$ cat config.mk
export PLATFORM = asap7
export DESIGN_NAME = spi_master_multi_flat
export DESIGN_NICKNAME = d
export VERILOG_FILES = /design/src/rtl/spi_pkg.sv /design/src/rtl/spi_master_multi_if.sv /design/src/rtl/spi_sclk_gen.sv /design/src/rtl/spi_master_multi.sv /design/src/flat_wrapper.sv
export SDC_FILE = /design/constraint.sdc
export NUM_CORES = 1
export LEC_CHECK = 0
export BUFFER_PORTS_ARGS = -buffer_cell BUFx2_ASAP7_75t_R
export CORE_MARGIN = 1
export CORE_UTILIZATION = 53
export CORNER = TC
export CTS_CLUSTER_DIAMETER = 15
export DETAILED_ROUTE_END_ITERATION = 8
export PLACE_DENSITY_LB_ADDON = 0.2
export SETUP_SLACK_MARGIN = 10.0
export SLEW_MARGIN = 30
export SYNTH_ARGS = -nofsm -noshare
export SYNTH_HDL_FRONTEND = slang
export SYNTH_SLANG_ARGS = --single-unit
$ cat constraint.sdc
# times in ps, capacitances in fF
create_clock -name clk_i -period 250 [get_ports clk_i]
set_input_delay 12.5 -clock clk_i [delete_from_list [all_inputs] [get_ports clk_i]]
set_output_delay 12.5 -clock clk_i [all_outputs]
set_load 5 [all_outputs]
$ cat src/rtl/spi_pkg.sv
// Shared types and helpers for the multi-slave SPI master.
package spi_pkg;

  typedef enum logic [1:0] {
    StIdle,
    StSetup,
    StShift,
    StHold
  } spi_state_e;

  // SPI modes encoded as {cpol, cpha}
  localparam logic [1:0] SPI_MODE0 = 2'b00;
  localparam logic [1:0] SPI_MODE1 = 2'b01;
  localparam logic [1:0] SPI_MODE2 = 2'b10;
  localparam logic [1:0] SPI_MODE3 = 2'b11;

  // Bits needed to count 0..n-1, never less than one.
  function automatic int unsigned width_of(input int unsigned n);
    return (n > 1) ? $clog2(n) : 1;
  endfunction

endpackage

$ cat src/rtl/spi_master_multi_if.sv
// Host request/response port of the SPI master. The master drives requests,
// the SPI engine sits on the slave modport.
interface spi_master_multi_if #(
  parameter int unsigned DATA_WIDTH = 8,
  parameter int unsigned NUM_CS     = 2
) ();

  localparam int unsigned CSW = spi_pkg::width_of(NUM_CS);

  logic                  tx_valid;
  logic                  tx_ready;
  logic [DATA_WIDTH-1:0] tx_data;
  logic [CSW-1:0]        cs_sel;
  logic                  cpol;
  logic                  cpha;
  logic                  lsb_first;
  logic [DATA_WIDTH-1:0] rx_data;
  logic                  rx_valid;
  logic                  busy;

  modport master (
    output tx_valid, tx_data, cs_sel, cpol, cpha, lsb_first,
    input  tx_ready, rx_data, rx_valid, busy
  );

  modport slave (
    input  tx_valid, tx_data, cs_sel, cpol, cpha, lsb_first,
    output tx_ready, rx_data, rx_valid, busy
  );

endinterface

$ cat src/rtl/spi_sclk_gen.sv
// SCLK divider: toggles sclk every CLK_DIV cycles while enabled and flags the
// clk edge on which each SCLK edge happens (leading, trailing, final).
module spi_sclk_gen
  import spi_pkg::*;
#(
  parameter int unsigned CLK_DIV    = 4,
  parameter int unsigned DATA_WIDTH = 8
) (
  input  logic clk_i,
  input  logic rst_ni,
  input  logic enable_i,
  input  logic cpol_i,
  output logic sclk_o,
  output logic lead_edge_o,
  output logic trail_edge_o,
  output logic last_edge_o
);

  localparam int unsigned DivW  = width_of(CLK_DIV);
  localparam int unsigned EdgeW = width_of(2 * DATA_WIDTH);

  logic [DivW-1:0]  div_q, div_d;
  logic [EdgeW-1:0] edge_q, edge_d;
  logic             sclk_q, sclk_d;
  logic             tick;

  assign tick         = enable_i && (div_q == DivW'(CLK_DIV - 1));
  // Edge index is zero-based, so even indices are the leading edges.
  assign lead_edge_o  = tick && !edge_q[0];
  assign trail_edge_o = tick && edge_q[0];
  assign last_edge_o  = tick && (edge_q == EdgeW'(2 * DATA_WIDTH - 1));
  assign sclk_o       = sclk_q;

  always_comb begin
    div_d  = div_q;
    edge_d = edge_q;
    sclk_d = sclk_q;
    if (!enable_i) begin
      div_d  = '0;
      edge_d = '0;
      sclk_d = cpol_i;
    end else if (tick) begin
      div_d  = '0;
      edge_d = edge_q + 1'b1;
      sclk_d = ~sclk_q;
    end else begin
      div_d = div_q + 1'b1;
    end
  end

  always_ff @(posedge clk_i or negedge rst_ni) begin
    if (!rst_ni) begin
      div_q  <= '0;
      edge_q <= '0;
      sclk_q <= 1'b0;
    end else begin
      div_q  <= div_d;
      edge_q <= edge_d;
      sclk_q <= sclk_d;
    end
  end

endmodule

$ cat src/rtl/spi_master_multi.sv
// Parametrised SPI master with per-frame mode, bit order and slave select.
// All outputs are registered; frame settings are latched on acceptance.
module spi_master_multi
  import spi_pkg::*;
#(
  parameter int unsigned DATA_WIDTH = 8,
  parameter int unsigned CLK_DIV    = 4,
  parameter int unsigned NUM_CS     = 2,
  parameter int unsigned CS_SETUP   = 2,
  parameter int unsigned CS_HOLD    = 2
) (
  input  logic              clk_i,
  input  logic              rst_ni,
  spi_master_multi_if.slave host,
  input  logic              miso_i,
  output logic              mosi_o,
  output logic              sclk_o,
  output logic [NUM_CS-1:0] chip_select_o
);

  localparam int unsigned CSW   = width_of(NUM_CS);
  localparam int unsigned PhMax = (CS_SETUP > CS_HOLD) ? CS_SETUP : CS_HOLD;
  localparam int unsigned PhW   = width_of(PhMax);

  spi_state_e            state_q, state_d;
  logic [DATA_WIDTH-1:0] tx_sh_q, tx_sh_d;
  logic [DATA_WIDTH-1:0] rx_sh_q, rx_sh_d;
  logic [DATA_WIDTH-1:0] rx_data_q, rx_data_d;
  logic                  rx_valid_q, rx_valid_d;
  logic                  mosi_q, mosi_d;
  logic [NUM_CS-1:0]     cs_q, cs_d;
  logic [CSW-1:0]        cs_sel_q, cs_sel_d;
  logic                  cpol_q, cpol_d;
  logic                  cpha_q, cpha_d;
  logic                  lsb_q, lsb_d;
  logic [PhW-1:0]        ph_cnt_q, ph_cnt_d;
  logic                  lead_seen_q, lead_seen_d;
  logic                  tx_ready_q, tx_ready_d;
  logic                  busy_q, busy_d;

  logic accept, advance, sample;
  logic lead_edge, trail_edge, last_edge;

  // Fed with cpol_d so sclk already sits at the new idle level in the first SETUP cycle.
  spi_sclk_gen #(
    .CLK_DIV    (CLK_DIV),
    .DATA_WIDTH (DATA_WIDTH)
  ) u_sclk_gen (
    .clk_i        (clk_i),
    .rst_ni       (rst_ni),
    .enable_i     (state_q == StShift),
    .cpol_i       (cpol_d),
    .sclk_o       (sclk_o),
    .lead_edge_o  (lead_edge),
    .trail_edge_o (trail_edge),
    .last_edge_o  (last_edge)
  );

  assign accept = host.tx_valid && tx_ready_q;

  always_comb begin
    state_d     = state_q;
    tx_sh_d     = tx_sh_q;
    rx_sh_d     = rx_sh_q;
    rx_data_d   = rx_data_q;
    rx_valid_d  = 1'b0;
    mosi_d      = mosi_q;
    cs_sel_d    = cs_sel_q;
    cpol_d      = cpol_q;
    cpha_d      = cpha_q;
    lsb_d       = lsb_q;
    ph_cnt_d    = ph_cnt_q;
    lead_seen_d = lead_seen_q;
    advance     = 1'b0;
    sample      = 1'b0;

    unique case (state_q)
      StIdle: begin
        if (accept) begin
          tx_sh_d     = host.tx_data;
          mosi_d      = host.lsb_first ? host.tx_data[0] : host.tx_data[DATA_WIDTH-1];
          cs_sel_d    = host.cs_sel;
          cpol_d      = host.cpol;
          cpha_d      = host.cpha;
          lsb_d       = host.lsb_first;
          ph_cnt_d    = '0;
          lead_seen_d = 1'b0;
          state_d     = StSetup;
        end
      end
      StSetup: begin
        if (ph_cnt_q == PhW'(CS_SETUP - 1)) begin
          ph_cnt_d = '0;
          state_d  = StShift;
        end else begin
          ph_cnt_d = ph_cnt_q + 1'b1;
        end
      end
      StShift: begin
        if (lead_edge) lead_seen_d = 1'b1;
        // CPHA=1 already presented bit 0 during SETUP, so the first leading edge is skipped.
        advance = cpha_q ? (lead_edge && lead_seen_q) : (trail_edge && !last_edge);
        sample  = cpha_q ? trail_edge : lead_edge;
        if (last_edge) begin
          rx_valid_d = 1'b1;
          state_d    = StHold;
        end
      end
      StHold: begin
        if (ph_cnt_q == PhW'(CS_HOLD - 1)) begin
          ph_cnt_d = '0;
          state_d  = StIdle;
        end else begin
          ph_cnt_d = ph_cnt_q + 1'b1;
        end
      end
      default: state_d = StIdle;
    endcase

    if (advance) begin
      mosi_d  = lsb_q ? tx_sh_q[1] : tx_sh_q[DATA_WIDTH-2];
      tx_sh_d = lsb_q ? (tx_sh_q >> 1) : (tx_sh_q << 1);
    end
    if (sample) begin
      rx_sh_d = lsb_q ? {miso_i, rx_sh_q[DATA_WIDTH-1:1]}
                      : {rx_sh_q[DATA_WIDTH-2:0], miso_i};
    end
    if (rx_valid_d) rx_data_d = rx_sh_d;

    tx_ready_d = (state_d == StIdle);
    busy_d     = (state_d != StIdle);
    for (int unsigned i = 0; i < NUM_CS; i++) begin
      cs_d[i] = !(busy_d && (cs_sel_d == CSW'(i)));
    end
  end

  always_ff @(posedge clk_i or negedge rst_ni) begin
    if (!rst_ni) begin
      state_q     <= StIdle;
      tx_sh_q     <= '0;
      rx_sh_q     <= '0;
      rx_data_q   <= '0;
      rx_valid_q  <= 1'b0;
      mosi_q      <= 1'b0;
      cs_q        <= '1;
      cs_sel_q    <= '0;
      cpol_q      <= 1'b0;
      cpha_q      <= 1'b0;
      lsb_q       <= 1'b0;
      ph_cnt_q    <= '0;
      lead_seen_q <= 1'b0;
      tx_ready_q  <= 1'b0;
      busy_q      <= 1'b0;
    end else begin
      state_q     <= state_d;
      tx_sh_q     <= tx_sh_d;
      rx_sh_q     <= rx_sh_d;
      rx_data_q   <= rx_data_d;
      rx_valid_q  <= rx_valid_d;
      mosi_q      <= mosi_d;
      cs_q        <= cs_d;
      cs_sel_q    <= cs_sel_d;
      cpol_q      <= cpol_d;
      cpha_q      <= cpha_d;
      lsb_q       <= lsb_d;
      ph_cnt_q    <= ph_cnt_d;
      lead_seen_q <= lead_seen_d;
      tx_ready_q  <= tx_ready_d;
      busy_q      <= busy_d;
    end
  end

  assign mosi_o        = mosi_q;
  assign chip_select_o = cs_q;
  assign host.tx_ready = tx_ready_q;
  assign host.busy     = busy_q;
  assign host.rx_data  = rx_data_q;
  assign host.rx_valid = rx_valid_q;

endmodule

$ cat src/flat_wrapper.sv
// flat-port wrapper written by rule: the top's interface ports become plain ports
module spi_master_multi_flat import spi_pkg::*;
#(
  parameter int unsigned DATA_WIDTH = 8,
  parameter int unsigned CLK_DIV    = 4,
  parameter int unsigned NUM_CS     = 2,
  parameter int unsigned CS_SETUP   = 2,
  parameter int unsigned CS_HOLD    = 2
)
  (clk_i, rst_ni, miso_i, mosi_o, sclk_o, chip_select_o, host_tx_valid, host_tx_data, host_cs_sel, host_cpol, host_cpha, host_lsb_first, host_tx_ready, host_rx_data, host_rx_valid, host_busy);
  spi_master_multi_if #(.DATA_WIDTH(DATA_WIDTH), .NUM_CS(NUM_CS)) host_i ();
  input  logic clk_i;
  input  logic rst_ni;
  input  logic miso_i;
  output logic mosi_o;
  output logic sclk_o;
  output logic [NUM_CS-1:0] chip_select_o;
  input wire logic [$bits(host_i.tx_valid)-1:0] host_tx_valid;
  input wire logic [$bits(host_i.tx_data)-1:0] host_tx_data;
  input wire logic [$bits(host_i.cs_sel)-1:0] host_cs_sel;
  input wire logic [$bits(host_i.cpol)-1:0] host_cpol;
  input wire logic [$bits(host_i.cpha)-1:0] host_cpha;
  input wire logic [$bits(host_i.lsb_first)-1:0] host_lsb_first;
  output wire logic [$bits(host_i.tx_ready)-1:0] host_tx_ready;
  output wire logic [$bits(host_i.rx_data)-1:0] host_rx_data;
  output wire logic [$bits(host_i.rx_valid)-1:0] host_rx_valid;
  output wire logic [$bits(host_i.busy)-1:0] host_busy;
  assign host_i.tx_valid = host_tx_valid;
  assign host_i.tx_data = host_tx_data;
  assign host_i.cs_sel = host_cs_sel;
  assign host_i.cpol = host_cpol;
  assign host_i.cpha = host_cpha;
  assign host_i.lsb_first = host_lsb_first;
  assign host_tx_ready = host_i.tx_ready;
  assign host_rx_data = host_i.rx_data;
  assign host_rx_valid = host_i.rx_valid;
  assign host_busy = host_i.busy;
  spi_master_multi #(.DATA_WIDTH(DATA_WIDTH), .CLK_DIV(CLK_DIV), .NUM_CS(NUM_CS), .CS_SETUP(CS_SETUP), .CS_HOLD(CS_HOLD)) u_core (.clk_i(clk_i), .rst_ni(rst_ni), .host(host_i), .miso_i(miso_i), .mosi_o(mosi_o), .sclk_o(sclk_o), .chip_select_o(chip_select_o));
endmodule
$ cat asap7_excerpts/config.mk
# Some lines of asap7/config.mk
# The design's config.mk overrides what is set with ?=.
export DONT_USE_CELLS          = *x1p*_ASAP7* *xp*_ASAP7*
export DONT_USE_CELLS          += SDF* ICG*
export PLACE_DENSITY ?= 0.60
export MIN_ROUTING_LAYER       ?= M2
export MIN_CLK_ROUTING_LAYER   ?= M4
export MAX_ROUTING_LAYER       ?= M7
$ cat asap7_excerpts/tech.lef
# Some lines of asap7/lef/asap7_tech_1x_201209.lef
LAYER M1
  TYPE ROUTING ;
  DIRECTION VERTICAL ;
  PITCH 0.036 ;
  WIDTH 0.018 ;
END M1
LAYER M2
  TYPE ROUTING ;
  DIRECTION HORIZONTAL ;
  WIDTH 0.018 ;
  PITCH 0.045 0.036 ;
END M2
LAYER M3
  TYPE ROUTING ;
  DIRECTION VERTICAL ;
  PITCH 0.036 ;
  WIDTH 0.018 ;
END M3
LAYER M4
  TYPE ROUTING ;
  DIRECTION HORIZONTAL ;
  PITCH 0.048 ;
  WIDTH 0.024 ;
END M4
LAYER M5
  TYPE ROUTING ;
  DIRECTION VERTICAL ;
  PITCH 0.048 ;
  WIDTH 0.024 ;
END M5
LAYER M6
  TYPE ROUTING ;
  DIRECTION HORIZONTAL ;
  PITCH 0.064 ;
  WIDTH 0.032 ;
END M6
LAYER M7
  TYPE ROUTING ;
  DIRECTION VERTICAL ;
  PITCH 0.064 ;
  WIDTH 0.032 ;
  TYPE ROUTING ;
  DIRECTION VERTICAL ;
END M7
# Some lines of asap7/lef/asap7sc7p5t_28_R_1x_220121a.lef
SITE asap7sc7p5t
  CLASS CORE ;
  SIZE 0.054 BY 0.270 ;
END asap7sc7p5t
$ cat asap7_excerpts/setRC.tcl
# Some lines of asap7/setRC.tcl
# kohm/um and fF/um, for estimates until the routed wires are extracted.
set_layer_rc -layer M2 -resistance 4.62311E-02 -capacitance 1.84542E-01
set_layer_rc -layer M3 -resistance 3.63251E-02 -capacitance 1.53955E-01
set_layer_rc -layer M4 -resistance 2.03083E-02 -capacitance 1.89434E-01
set_layer_rc -layer M5 -resistance 1.93005E-02 -capacitance 1.71593E-01
set_layer_rc -layer M6 -resistance 1.18619E-02 -capacitance 1.76146E-01
set_layer_rc -layer M7 -resistance 1.25311E-02 -capacitance 1.47030E-01
set_wire_rc -signal -resistance 3.23151E-02 -capacitance 1.73323E-01
set_wire_rc -clock -resistance 5.13971E-02 -capacitance 1.44549E-01
$ cat asap7_excerpts/cells.lib
/* Parts of the Liberty data used for synthesis and timing (excerpt, values as in the source).
   Cells: for some kinds of gate, the type with the most instances after synthesis of the first run.
   Some cells of the worst setup path after synthesis of the first run are included. Delay tables
   are given for some arcs of that path, cut to the rows and columns near its slews and loads. All
   files have the units and conditions of the first. Everything else is left out. */
/* asap7/lib/NLDM/asap7sc7p5t_AO_RVT_TT_nldm_211120.lib.gz */
library (asap7sc7p5t_AO_RVT_TT_nldm_211120) {
  delay_model : table_lookup;
  capacitive_load_unit (1,ff);
  leakage_power_unit : "1pW";
  time_unit : "1ps";
  voltage_unit : "1V";
  nom_temperature : 25;
  nom_voltage : 0.7;
  operating_conditions (PVT_0P7V_25C) {
    process : 1;
    temperature : 25;
    voltage : 0.7;
  }
  cell (AO21x1_ASAP7_75t_R) {
    area : 0.08748;
    leakage_power () {
      value : 121.333;
    }
    pin (Y) {
      direction : output;
      function : "(A1 * A2) + (B)";
      max_capacitance : 46.08;
    }
    pin (A1) {
      direction : input;
      capacitance : 0.556025;
    }
    pin (A2) {
      direction : input;
      capacitance : 0.57002;
    }
    pin (B) {
      direction : input;
      capacitance : 0.570737;
    }
  }
}
/* asap7/lib/NLDM/asap7sc7p5t_INVBUF_RVT_TT_nldm_220122.lib.gz */
library (asap7sc7p5t_INVBUF_RVT_TT_nldm_211120) {
  lu_table_template (delay_template_7x7_x1) {
    variable_1 : input_net_transition;
    variable_2 : total_output_net_capacitance;
  }
  cell (BUFx12f_ASAP7_75t_R) {
    area : 0.26244;
    pin (Y) {
      direction : output;
      function : "A";
      max_capacitance : 368.64;
      timing () {
        related_pin : "A";
        timing_sense : positive_unate;
        timing_type : combinational;
        cell_fall (delay_template_7x7_x1) {
          index_1 ("10, 20");
          index_2 ("5.76, 11.52");
          values ( \
            "18.1214, 20.4883", \
            "21.6225, 23.9807" \
          );
        }
      }
    }
    pin (A) {
      direction : input;
      capacitance : 2.34288;
    }
  }
  cell (INVx1_ASAP7_75t_R) {
    area : 0.04374;
    leakage_power () {
      value : 51.1588;
    }
    pin (Y) {
      direction : output;
      function : "!A";
      max_capacitance : 46.08;
    }
    pin (A) {
      direction : input;
      capacitance : 0.619928;
    }
  }
}
/* asap7/lib/NLDM/asap7sc7p5t_SEQ_RVT_TT_nldm_220123.lib */
library (asap7sc7p5t_SEQ_RVT_TT_nldm_220123) {
  lu_table_template (delay_template_7x7) {
    variable_1 : input_net_transition;
    variable_2 : total_output_net_capacitance;
  }
  cell (DFFASRHQNx1_ASAP7_75t_R) {
    area : 0.37908;
    leakage_power () {
      value : 288.555;
    }
    pin (QN) {
      direction : output;
      function : "IQN";
      max_capacitance : 46.08;
      timing () {
        related_pin : "CLK";
        timing_sense : non_unate;
        timing_type : rising_edge;
        cell_fall (delay_template_7x7) {
          index_1 ("5, 10, 20");
          index_2 ("0.72, 1.44");
          values ( \
            "52.3163, 58.133", \
            "54.0278, 59.8579", \
            "57.3852, 63.2169" \
          );
        }
      }
    }
    pin (CLK) {
      direction : input;
      capacitance : 0.462899;
    }
    pin (D) {
      direction : input;
      capacitance : 0.561679;
    }
    pin (RESETN) {
      direction : input;
      capacitance : 0.73979;
    }
    pin (SETN) {
      direction : input;
      capacitance : 1.07945;
    }
    ff (IQN,IQNN) {
      clear : "!SETN";
      clocked_on : "CLK";
      next_state : "!D";
      preset : "!RESETN";
    }
  }
}
/* asap7/lib/NLDM/asap7sc7p5t_SIMPLE_RVT_TT_nldm_211120.lib.gz */
library (asap7sc7p5t_SIMPLE_RVT_TT_nldm_211120) {
  lu_table_template (delay_template_7x7_x1) {
    variable_1 : input_net_transition;
    variable_2 : total_output_net_capacitance;
  }
  cell (AND2x2_ASAP7_75t_R) {
    area : 0.08748;
    leakage_power () {
      value : 149.786;
    }
    pin (Y) {
      direction : output;
      function : "(A * B)";
      max_capacitance : 92.16;
    }
    pin (A) {
      direction : input;
      capacitance : 0.483326;
    }
    pin (B) {
      direction : input;
      capacitance : 0.526322;
    }
  }
  cell (NAND2x1_ASAP7_75t_R) {
    area : 0.08748;
    leakage_power () {
      value : 91.2355;
    }
    pin (Y) {
      direction : output;
      function : "(!A) + (!B)";
      max_capacitance : 46.08;
      timing () {
        related_pin : "B";
        timing_sense : negative_unate;
        timing_type : combinational;
        cell_rise (delay_template_7x7_x1) {
          index_1 ("10, 20, 40");
          index_2 ("0.72, 1.44");
          values ( \
            "10.162, 13.1686", \
            "13.3084, 16.7799", \
            "17.7759, 22.5123" \
          );
        }
      }
    }
    pin (A) {
      direction : input;
      capacitance : 0.990183;
    }
    pin (B) {
      direction : input;
      capacitance : 0.990331;
    }
  }
  cell (OR4x1_ASAP7_75t_R) {
    area : 0.10206;
    pin (Y) {
      direction : output;
      function : "(A) + (B) + (C) + (D)";
      max_capacitance : 46.08;
      timing () {
        related_pin : "D";
        timing_sense : positive_unate;
        timing_type : combinational;
        cell_fall (delay_template_7x7_x1) {
          index_1 ("5, 10, 20, 40");
          index_2 ("0.72, 1.44, 2.88");
          values ( \
            "36.674, 40.7448, 47.3437", \
            "37.6846, 41.7428, 48.3407", \
            "39.549, 43.6281, 50.2253", \
            "42.9612, 47.0284, 53.5922" \
          );
        }
      }
    }
    pin (A) {
      direction : input;
      capacitance : 0.596175;
    }
    pin (B) {
      direction : input;
      capacitance : 0.551855;
    }
    pin (C) {
      direction : input;
      capacitance : 0.547777;
    }
    pin (D) {
      direction : input;
      capacitance : 0.567232;
    }
  }
}
Cells and area after synthesis of the first run, for the excerpt's cell types.
Cells by type: DFFASRHQNx1 (count 45, area 17.059 µm²); INVx1 (count 43, area 1.881 µm²); NAND2x1 (count 21, area 1.837 µm²); AO21x1 (count 20, area 1.750 µm²); AND2x2 (count 19, area 1.662 µm²); OR4x1 (count 5, area 0.510 µm²); BUFx12f (count 1, area 0.262 µm²); other types (20) (count 93, area 10.702 µm²); all cells (count 247, area 35.663 µm²).

Cell delays on the worst setup path before layout of the first run. Ideal clock, no wire load.

Kind: reg-to-reg. Launch clock arrival: 0.0 ps.

Arcs: DFFASRHQNx1 (timing arc CLK to QN, edges rise to fall, input slew 0.0 ps, fanout 1, output load 1.20 fF, cell delay 54.5 ps, output arrival 54.5 ps); BUFx6f (timing arc A to Y, edges fall to fall, input slew 25.6 ps, fanout 9, output load 6.13 fF, cell delay 25.4 ps, output arrival 79.9 ps); OR4x1 (timing arc D to Y, edges fall to fall, input slew 12.1 ps, fanout 3, output load 1.66 fF, cell delay 43.1 ps, output arrival 123.1 ps); OR4x1 (timing arc D to Y, edges fall to fall, input slew 20.8 ps, fanout 1, output load 1.20 fF, cell delay 42.4 ps, output arrival 165.5 ps); BUFx6f (timing arc A to Y, edges fall to fall, input slew 17.6 ps, fanout 8, output load 7.84 fF, cell delay 24.0 ps, output arrival 189.5 ps); BUFx12f (timing arc A to Y, edges fall to fall, input slew 13.7 ps, fanout 10, output load 10.41 fF, cell delay 21.3 ps, output arrival 210.8 ps); NAND2x1 (timing arc B to Y, edges fall to rise, input slew 11.6 ps, fanout 1, output load 0.50 fF, cell delay 9.7 ps, output arrival 220.5 ps); OA31x2 (timing arc B1 to Y, edges rise to rise, input slew 16.4 ps, fanout 1, output load 0.56 fF, cell delay 28.3 ps, output arrival 248.8 ps).

Arrival: 248.8 ps. Data required time: 231.0 ps. Slack: -17.8 ps.

==> impl_metrics.toml, run 1 <==
[outcome]
status = "finished, violations left"
violations = "setup timing"

[synth]
synth_compound_area_share_pct = 19.46
synth_comb_area_leader = "simple AND/OR/NAND/NOR gates"
yosysWarnings = 1
synth_adder_area_share_pct = 0
synth_xor_area_share_pct = 2.249
synth-simple-area-share_pct = 21.22
synth.cell_area_um2 = 35.66
synthArstFlopShare_pct = 100.0
synth_ff_type = "DFFASRHQNx1"
yosys-top-cells-count = "DFFASRHQNx1, INVx1, NAND2x1"
yosys.cell_count.top_type = "DFFASRHQNx1"
yosysTopAreaCellShare_pct = 47.83
postSynthCellCount = 247
yosysUniqueCellTypes = 27
netlist_top_cells_area = "DFFASRHQNx1, OA211x2, INVx1"
synth-seq-cells = 45
ys_seq_area_share_pct = 47.83
syn_avg_cell_area_um2 = 0.1444
yosysTopAreaCell = "DFFASRHQNx1"

[place]
place_hpwl_um = 429.6
portBuffers = 30
dpl_cell_area_um2 = 42.17
place_inst = 388
gp_congestion = 0.5288
place_ws_ps = -4.609

[critical_path]
startpoint = "u_core.u_sclk_gen.edge_q[0]"
ff2ff_path_depth = 5
cp-end-kind = "register"
cp.depth = 5
start_kind = "register"
slowest_stage = "DFFASRHQNx1"
crit_buf_inv = 1
cp_max_fo = 6
crit_path_max_incr_delay_ps = 77
r2r_end = "u_core.rx_sh_q[7]"
rr_startpoint = "u_core.u_sclk_gen.edge_q[0]"
regToRegSetupSlack_ps = -4
crit_end = "u_core.rx_sh_q[7]"
critPathArrivalTime_ps = 308
required_ps = 304
critical_path.top_delay_family = "simple AND/OR/NAND/NOR gates"
path_class = "reg2reg"
path_cells = "BUFx3 -> XOR2x2 -> OR4x2 -> OR3x1 -> AND2x2"

[sta]
worst_slack_ps = -4.151
tns_ps = -20.82
finalHoldViolCount = 0
rsz0062_at_grt = "true"
max_freq_mhz = 3935
setup_viol = 9
skew_ps = 5.996
period_needed_ps = 254.2
slew_headroom_pct = 63.76
tightest_slew_ps = 116.0
timing.final.crit_share_pct = 101.7
slew_viol_final = 0

[cts]
tritoncts = "done"
clockBufferDepth = 2
cts_sinks = 45
root_buffer = "BUFx2"
clk_pin_slew_worst_paths_ps = 38
htree_num_levels = 2
cts-buffers-inserted = 5
clock_latency_ps = 55

[grt]
grt_first_pass_wirelength_um = 1023
grtUsageTotal_pct = 7.705
grt_overflow = 0
grt_max_degree = 26
grt_pass1_vias = 2450

[layout]
n_antenna_cell = 0
stdcell_area_um2 = 46.22
drive_above_1_share_pct = 42.97
final_cells = 430
final_nets = 386
area_delta_synth_final_pct = 29.60

[floorplan]
fp.dieW_um = 10.20
die_h_um = 10.20
io_pins = 31
start_util_pct = 54.00
dieArea_um2 = 104.1
core_region_area_um2 = 66.05
placementRows = 30

[detailed_routing]
drc = 0
totalWireLength_um = 633
wl_per_cell_um = 1.472
drt_first_iter_violations = 38
ant_nets = 0
num_vias = 2594
viasPerCell = 6.033
drt_pass1_iterations = 4

[power_and_ir_drop]
power_density_nw_per_um2 = 5793
p_leak_nw = 42.38
peakVddDrop_uv = 2600

[hold_path]
hp-class = "in2reg"

[run]
drv_cap = 0
## metal layers
layer	track usage (%)	routed length, um
M7	0	0
M6	0	0
M5	2.252	24
M4	2.604	60
M3	16.25	315
M2	16.49	234
## power by group
part | switching (mW) | internal, mW
clock network | 0.0644 | 0.0378
logic | 0.0142 | 0.0110
registers | 0.00127 | 0.139
## logic make-up after synthesis
family,after synthesis
buffers and inverters,57
other,1
flip-flops,45
XOR/XNOR,5
AND/OR/NAND/NOR,84
AO/OA/AOI/OAI,55
## worst reg2reg max path: stages, from the launching register on
cell         delay [ps]
DFFASRHQNx1          77
BUFx3                29
XOR2x2               27
OR4x2                60
OR3x1                40
AND2x2               23
## worst min-delay path by stage
stage                          from                      end  slack (ps)  cells past startpoint
after global routing      host_cpha            u_core.cpha_q           3                      4
after global placement       rst_ni        u_core.tx_sh_q[5]          38                      1
final                     host_cpol            u_core.cpol_q           4                      3
after CTS                 host_cpol            u_core.cpol_q           3                      3
after detailed placement     rst_ni        u_core.tx_sh_q[5]          38                      1
after floorplan              rst_ni  u_core.chip_select_o[0]         -14                      0
## repair_timing
item	4_1_cts	5_1_grt
setup buffers	7	6
setup endpoints to repair	26	29
hold endpoints to repair	36	0
hold buffers	20	0
resized for setup	6	8
pin swaps	1	17
gates cloned	0	3
## through the flow
| step | hold WS (ps) | total power, mW | utilization, % |
|---|---|---|---|
| 2_1_floorplan | -14.17 | 0.1553 | - |
| 3_3_place_gp | 38.00 | 0.1647 | 63.84 |
| 3_5_place_dp | 37.99 | 0.1649 | 63.84 |
| 4_1_cts | 3.380 | 0.2684 | 68.39 |
| 5_1_grt | 2.756 | 0.2751 | 69.98 |
| 6_report | 3.831 | 0.2678 | 69.98 |
## final cells by class
type                    instances  area [um^2]
clock buffers                   7       0.6124
fillers                       359        19.83
inverters                      43        1.895
multi-input cells             146        16.02
flip-flops and latches         45        17.06
well taps                      60        1.750
tie cells                      45        1.968
repair buffers                 84        6.911
## cell usage in the layout, fill, tap and decap left out, types with 9 or more instances in the layout
cell type and n:
AND2x2 16, AO21x1 20, BUFx2 56, BUFx3 29, DFFASRHQNx1 45, INVx1 42, NAND2x1 21, NOR2x1 10
OA211x2 17, OR2x2 9, TIEHIx1 45
## registers in the layout, indices dropped and copies added, names as in the netlist
register                  cells
u_core.u_sclk_gen.div_q       2
u_core.rx_sh_q                8
u_core.cpol_q                 1
u_core.lsb_q                  1
u_core.ph_cnt_q               1
u_core.host.rx_valid          1
u_core.u_sclk_gen.sclk_o      1
u_core.cs_sel_q               1
u_core.host.rx_data           8
u_core.state_q                2
u_core.lead_seen_q            1
u_core.host.tx_ready          1
u_core.u_sclk_gen.edge_q      4
u_core.cpha_q                 1
u_core.mosi_o                 1
u_core.tx_sh_q                8
u_core.chip_select_o          2
u_core.host.busy              1
(Power assumes the default switching activity.)
==> run 2, diff against run 1 <==
--- a/config.mk
+++ b/config.mk
@@ -5,13 +5,13 @@
 export SDC_FILE = /design/constraint.sdc
 export NUM_CORES = 1
 export LEC_CHECK = 0
+export ABC_AREA = 1
 export BUFFER_PORTS_ARGS = -buffer_cell BUFx2_ASAP7_75t_R
 export CORE_MARGIN = 1
 export CORE_UTILIZATION = 53
 export CORNER = TC
-export CTS_CLUSTER_DIAMETER = 15
 export DETAILED_ROUTE_END_ITERATION = 8
-export PLACE_DENSITY_LB_ADDON = 0.2
+export PLACE_DENSITY = 0.78
 export SETUP_SLACK_MARGIN = 10.0
 export SLEW_MARGIN = 30
 export SYNTH_ARGS = -nofsm -noshare
==> impl_metrics.toml, run 2 <==
[sta]
period_needed_ps = 263.6
setup_viol = 27
rsz0062_at_grt = "true"
slew_headroom_pct = 71.83
skew_ps = 5.728
timing.final.crit_share_pct = 105.4
slew_viol_final = 0
worst_slack_ps = -13.57
holdWs_ps = 1.860
finalHoldViolCount = 0
tightest_slew_ps = 90.14
max_freq_mhz = 3794

[cts]
cts_sinks = 45
clockBufferDepth = 2
htree_num_levels = 2
root_buffer = "BUFx2"
clock_latency_ps = 56
tritoncts = "done"
cts-buffers-inserted = 5
clk_pin_slew_worst_paths_ps = 44

[critical_path]
critPathArrivalTime_ps = 302
cp-end-kind = "register"
r2r_end = "u_core.tx_sh_q[1]"
required_ps = 289
cp_max_fo = 7
path_class = "reg2reg"
startpoint = "u_core.state_q[0]"
ff2ff_path_depth = 9
regToRegSetupSlack_ps = -14
rr_startpoint = "u_core.state_q[0]"
start_kind = "register"

[layout]
stdcell_area_um2 = 48.84
drive_above_1_share_pct = 33.92
final_nets = 413
fill_cells = 349
n_antenna_cell = 0
final_cell_mix = "BUFx2, DFFASRHQNx1, TIEHIx1"
final_common_cell = "BUFx2"
area_delta_synth_final_pct = 30.91

[outcome]
status = "finished, violations left"
violations = "setup timing"

[synth]
synth_ff_type = "DFFASRHQNx1"
ys_seq_area_share_pct = 45.72
synth.cell_area_um2 = 37.31
syn_avg_cell_area_um2 = 0.1387
netlist_top_cells_area = "DFFASRHQNx1, NAND3x1, NOR2x1"
synthArstFlopShare_pct = 100.0
yosysWarnings = 1
yosysTopAreaCellShare_pct = 45.72
postSynthCellCount = 269
yosys.cell_count.top_type = "INVx1"
yosysUniqueCellTypes = 24
synth-seq-cells = 45
yosysTopAreaCell = "DFFASRHQNx1"
yosys-top-cells-count = "INVx1, DFFASRHQNx1, NOR2x1"

[detailed_routing]
drt_first_iter_violations = 47
ant_nets = 0
drt_pass1_iterations = 4
totalWireLength_um = 620
wl_per_cell_um = 1.354
num_vias = 2589
drc = 0
viasPerCell = 5.653

[hold_path]
holdPathEnd = "u_core.tx_sh_q[6]"
worst_hold_path.num_cells = 5
min_from = "host_tx_data[6]"
hp-class = "in2reg"

[power_and_ir_drop]
p_leak_nw = 37.08
peakVddDrop_uv = 5090
power_density_nw_per_um2 = 21540

[grt]
grt_first_pass_wirelength_um = 1060
grt_pass1_vias = 2471
grt_max_degree = 27
grtUsageTotal_pct = 7.320
grt_overflow = 0

[floorplan]
die_h_um = 10.39
start_util_pct = 55.39
fp.dieW_um = 10.39
core_region_area_um2 = 67.36
dieArea_um2 = 108.0
io_pins = 31
placementRows = 30

[place]
dpl_cell_area_um2 = 45.42
portBuffers = 30
gp_congestion = 0.5346
place_hpwl_um = 455.9

[run]
drv_cap = 0
-- run 2: changes by cell type in the layout (fill, tap and decap cells not counted), sizes merged, moves of 6 or more --
cell   previous run  this run
OA211            17         1
AOI21             0        18
OA31              7         0
OR2               9         1
NAND2            21        27
OAI21             1        15
AO221             7         0
NAND3             0        18
INV              43        52
NOR2             11        35
AND3             10         1
-- run 2: what timing repair did --
item	CTS	global route
pin swaps	2	5
endpoints found under the hold margin	34	3
gates resized for setup	1	6
setup buffers	2	3
endpoints found under the setup margin	30	31
gates cloned	0	1
hold buffers	21	3
-- run 2: metrics by stage --
stage,total power [mW],instances,utilization (%),setup WS (ps),TNS [ps]
3_5_place_dp,0.9093,421,67.42,-12.75,-124.9
5_1_grt,1.089,458,72.51,-26.25,-581.7
2_1_floorplan,0.7938,313,-,-17.66,-158.9
4_1_cts,1.032,452,71.13,-15.17,-196.1
6_report,1.052,458,72.51,-13.57,-277.5
3_3_place_gp,0.9035,421,67.42,-7.229,-54.30
-- run 2: cell families (layout without fill, tap and decap cells) --
logic type,Yosys count,count (layout),synth area share (%)
AO/OA/AOI/OAI,65,65,18.29
buffers and inverters,59,144,8.011
flip-flops,45,45,45.72
other,1,45,0.1172
AND/OR/NAND/NOR,99,99,27.86
-- run 2: metal layers --
layer	global-route usage (%)	vias up	wire (um)
M6	0	0	0
M1	-	1044	-
M2	16.11	1406	238
M5	1.973	0	16
M7	0	-	0
M3	14.86	122	311
M4	2.715	17	54
-- run 2: area by class of cell --
class	count	area, um^2	area share, %
clock buffers	6	0.5686	1.164
clock inverters	2	0.1458	0.2985
inverters	50	2.377	4.866
multi-input cells	164	17.66	36.15
flip-flops and latches	45	17.06	34.93
well taps	60	1.750	3.582
tie cells	45	1.968	4.030
repair buffers	86	7.319	14.99
-- run 2: worst max-delay path by stage --
| stage | end | slack [ps] | cells past startpoint |
|---|---|---|---|
| 3_5_place_dp | u_core.chip_select_o[1] | -13 | 9 |
| 4_1_cts | u_core.chip_select_o[1] | -15 | 9 |
| 6_report | u_core.tx_sh_q[1] | -14 | 9 |
| 2_1_floorplan | u_core.chip_select_o[1] | -18 | 8 |
| 5_1_grt | u_core.host.rx_data[6] | -26 | 8 |
| 3_3_place_gp | u_core.chip_select_o[1] | -7 | 9 |
-- run 2: critical path: stages (launching register included) --
cell,delay (ps)
DFFASRHQNx1,83
INVx3,18
NOR2x2,16
BUFx6f,25
NAND3x2,18
NOR2x1,17
AOI21x1,16
BUFx6f,26
NAND3x1,12
NAND2x1,12
-- run 2: report_power, final --
part	switching [mW]	internal, mW	leakage, nW
Clock	0.0701	0.0406	0.801
Combinational	0.341	0.254	28.6
Sequential	0.0580	0.288	7.70
Total	0.469	0.583	37.1
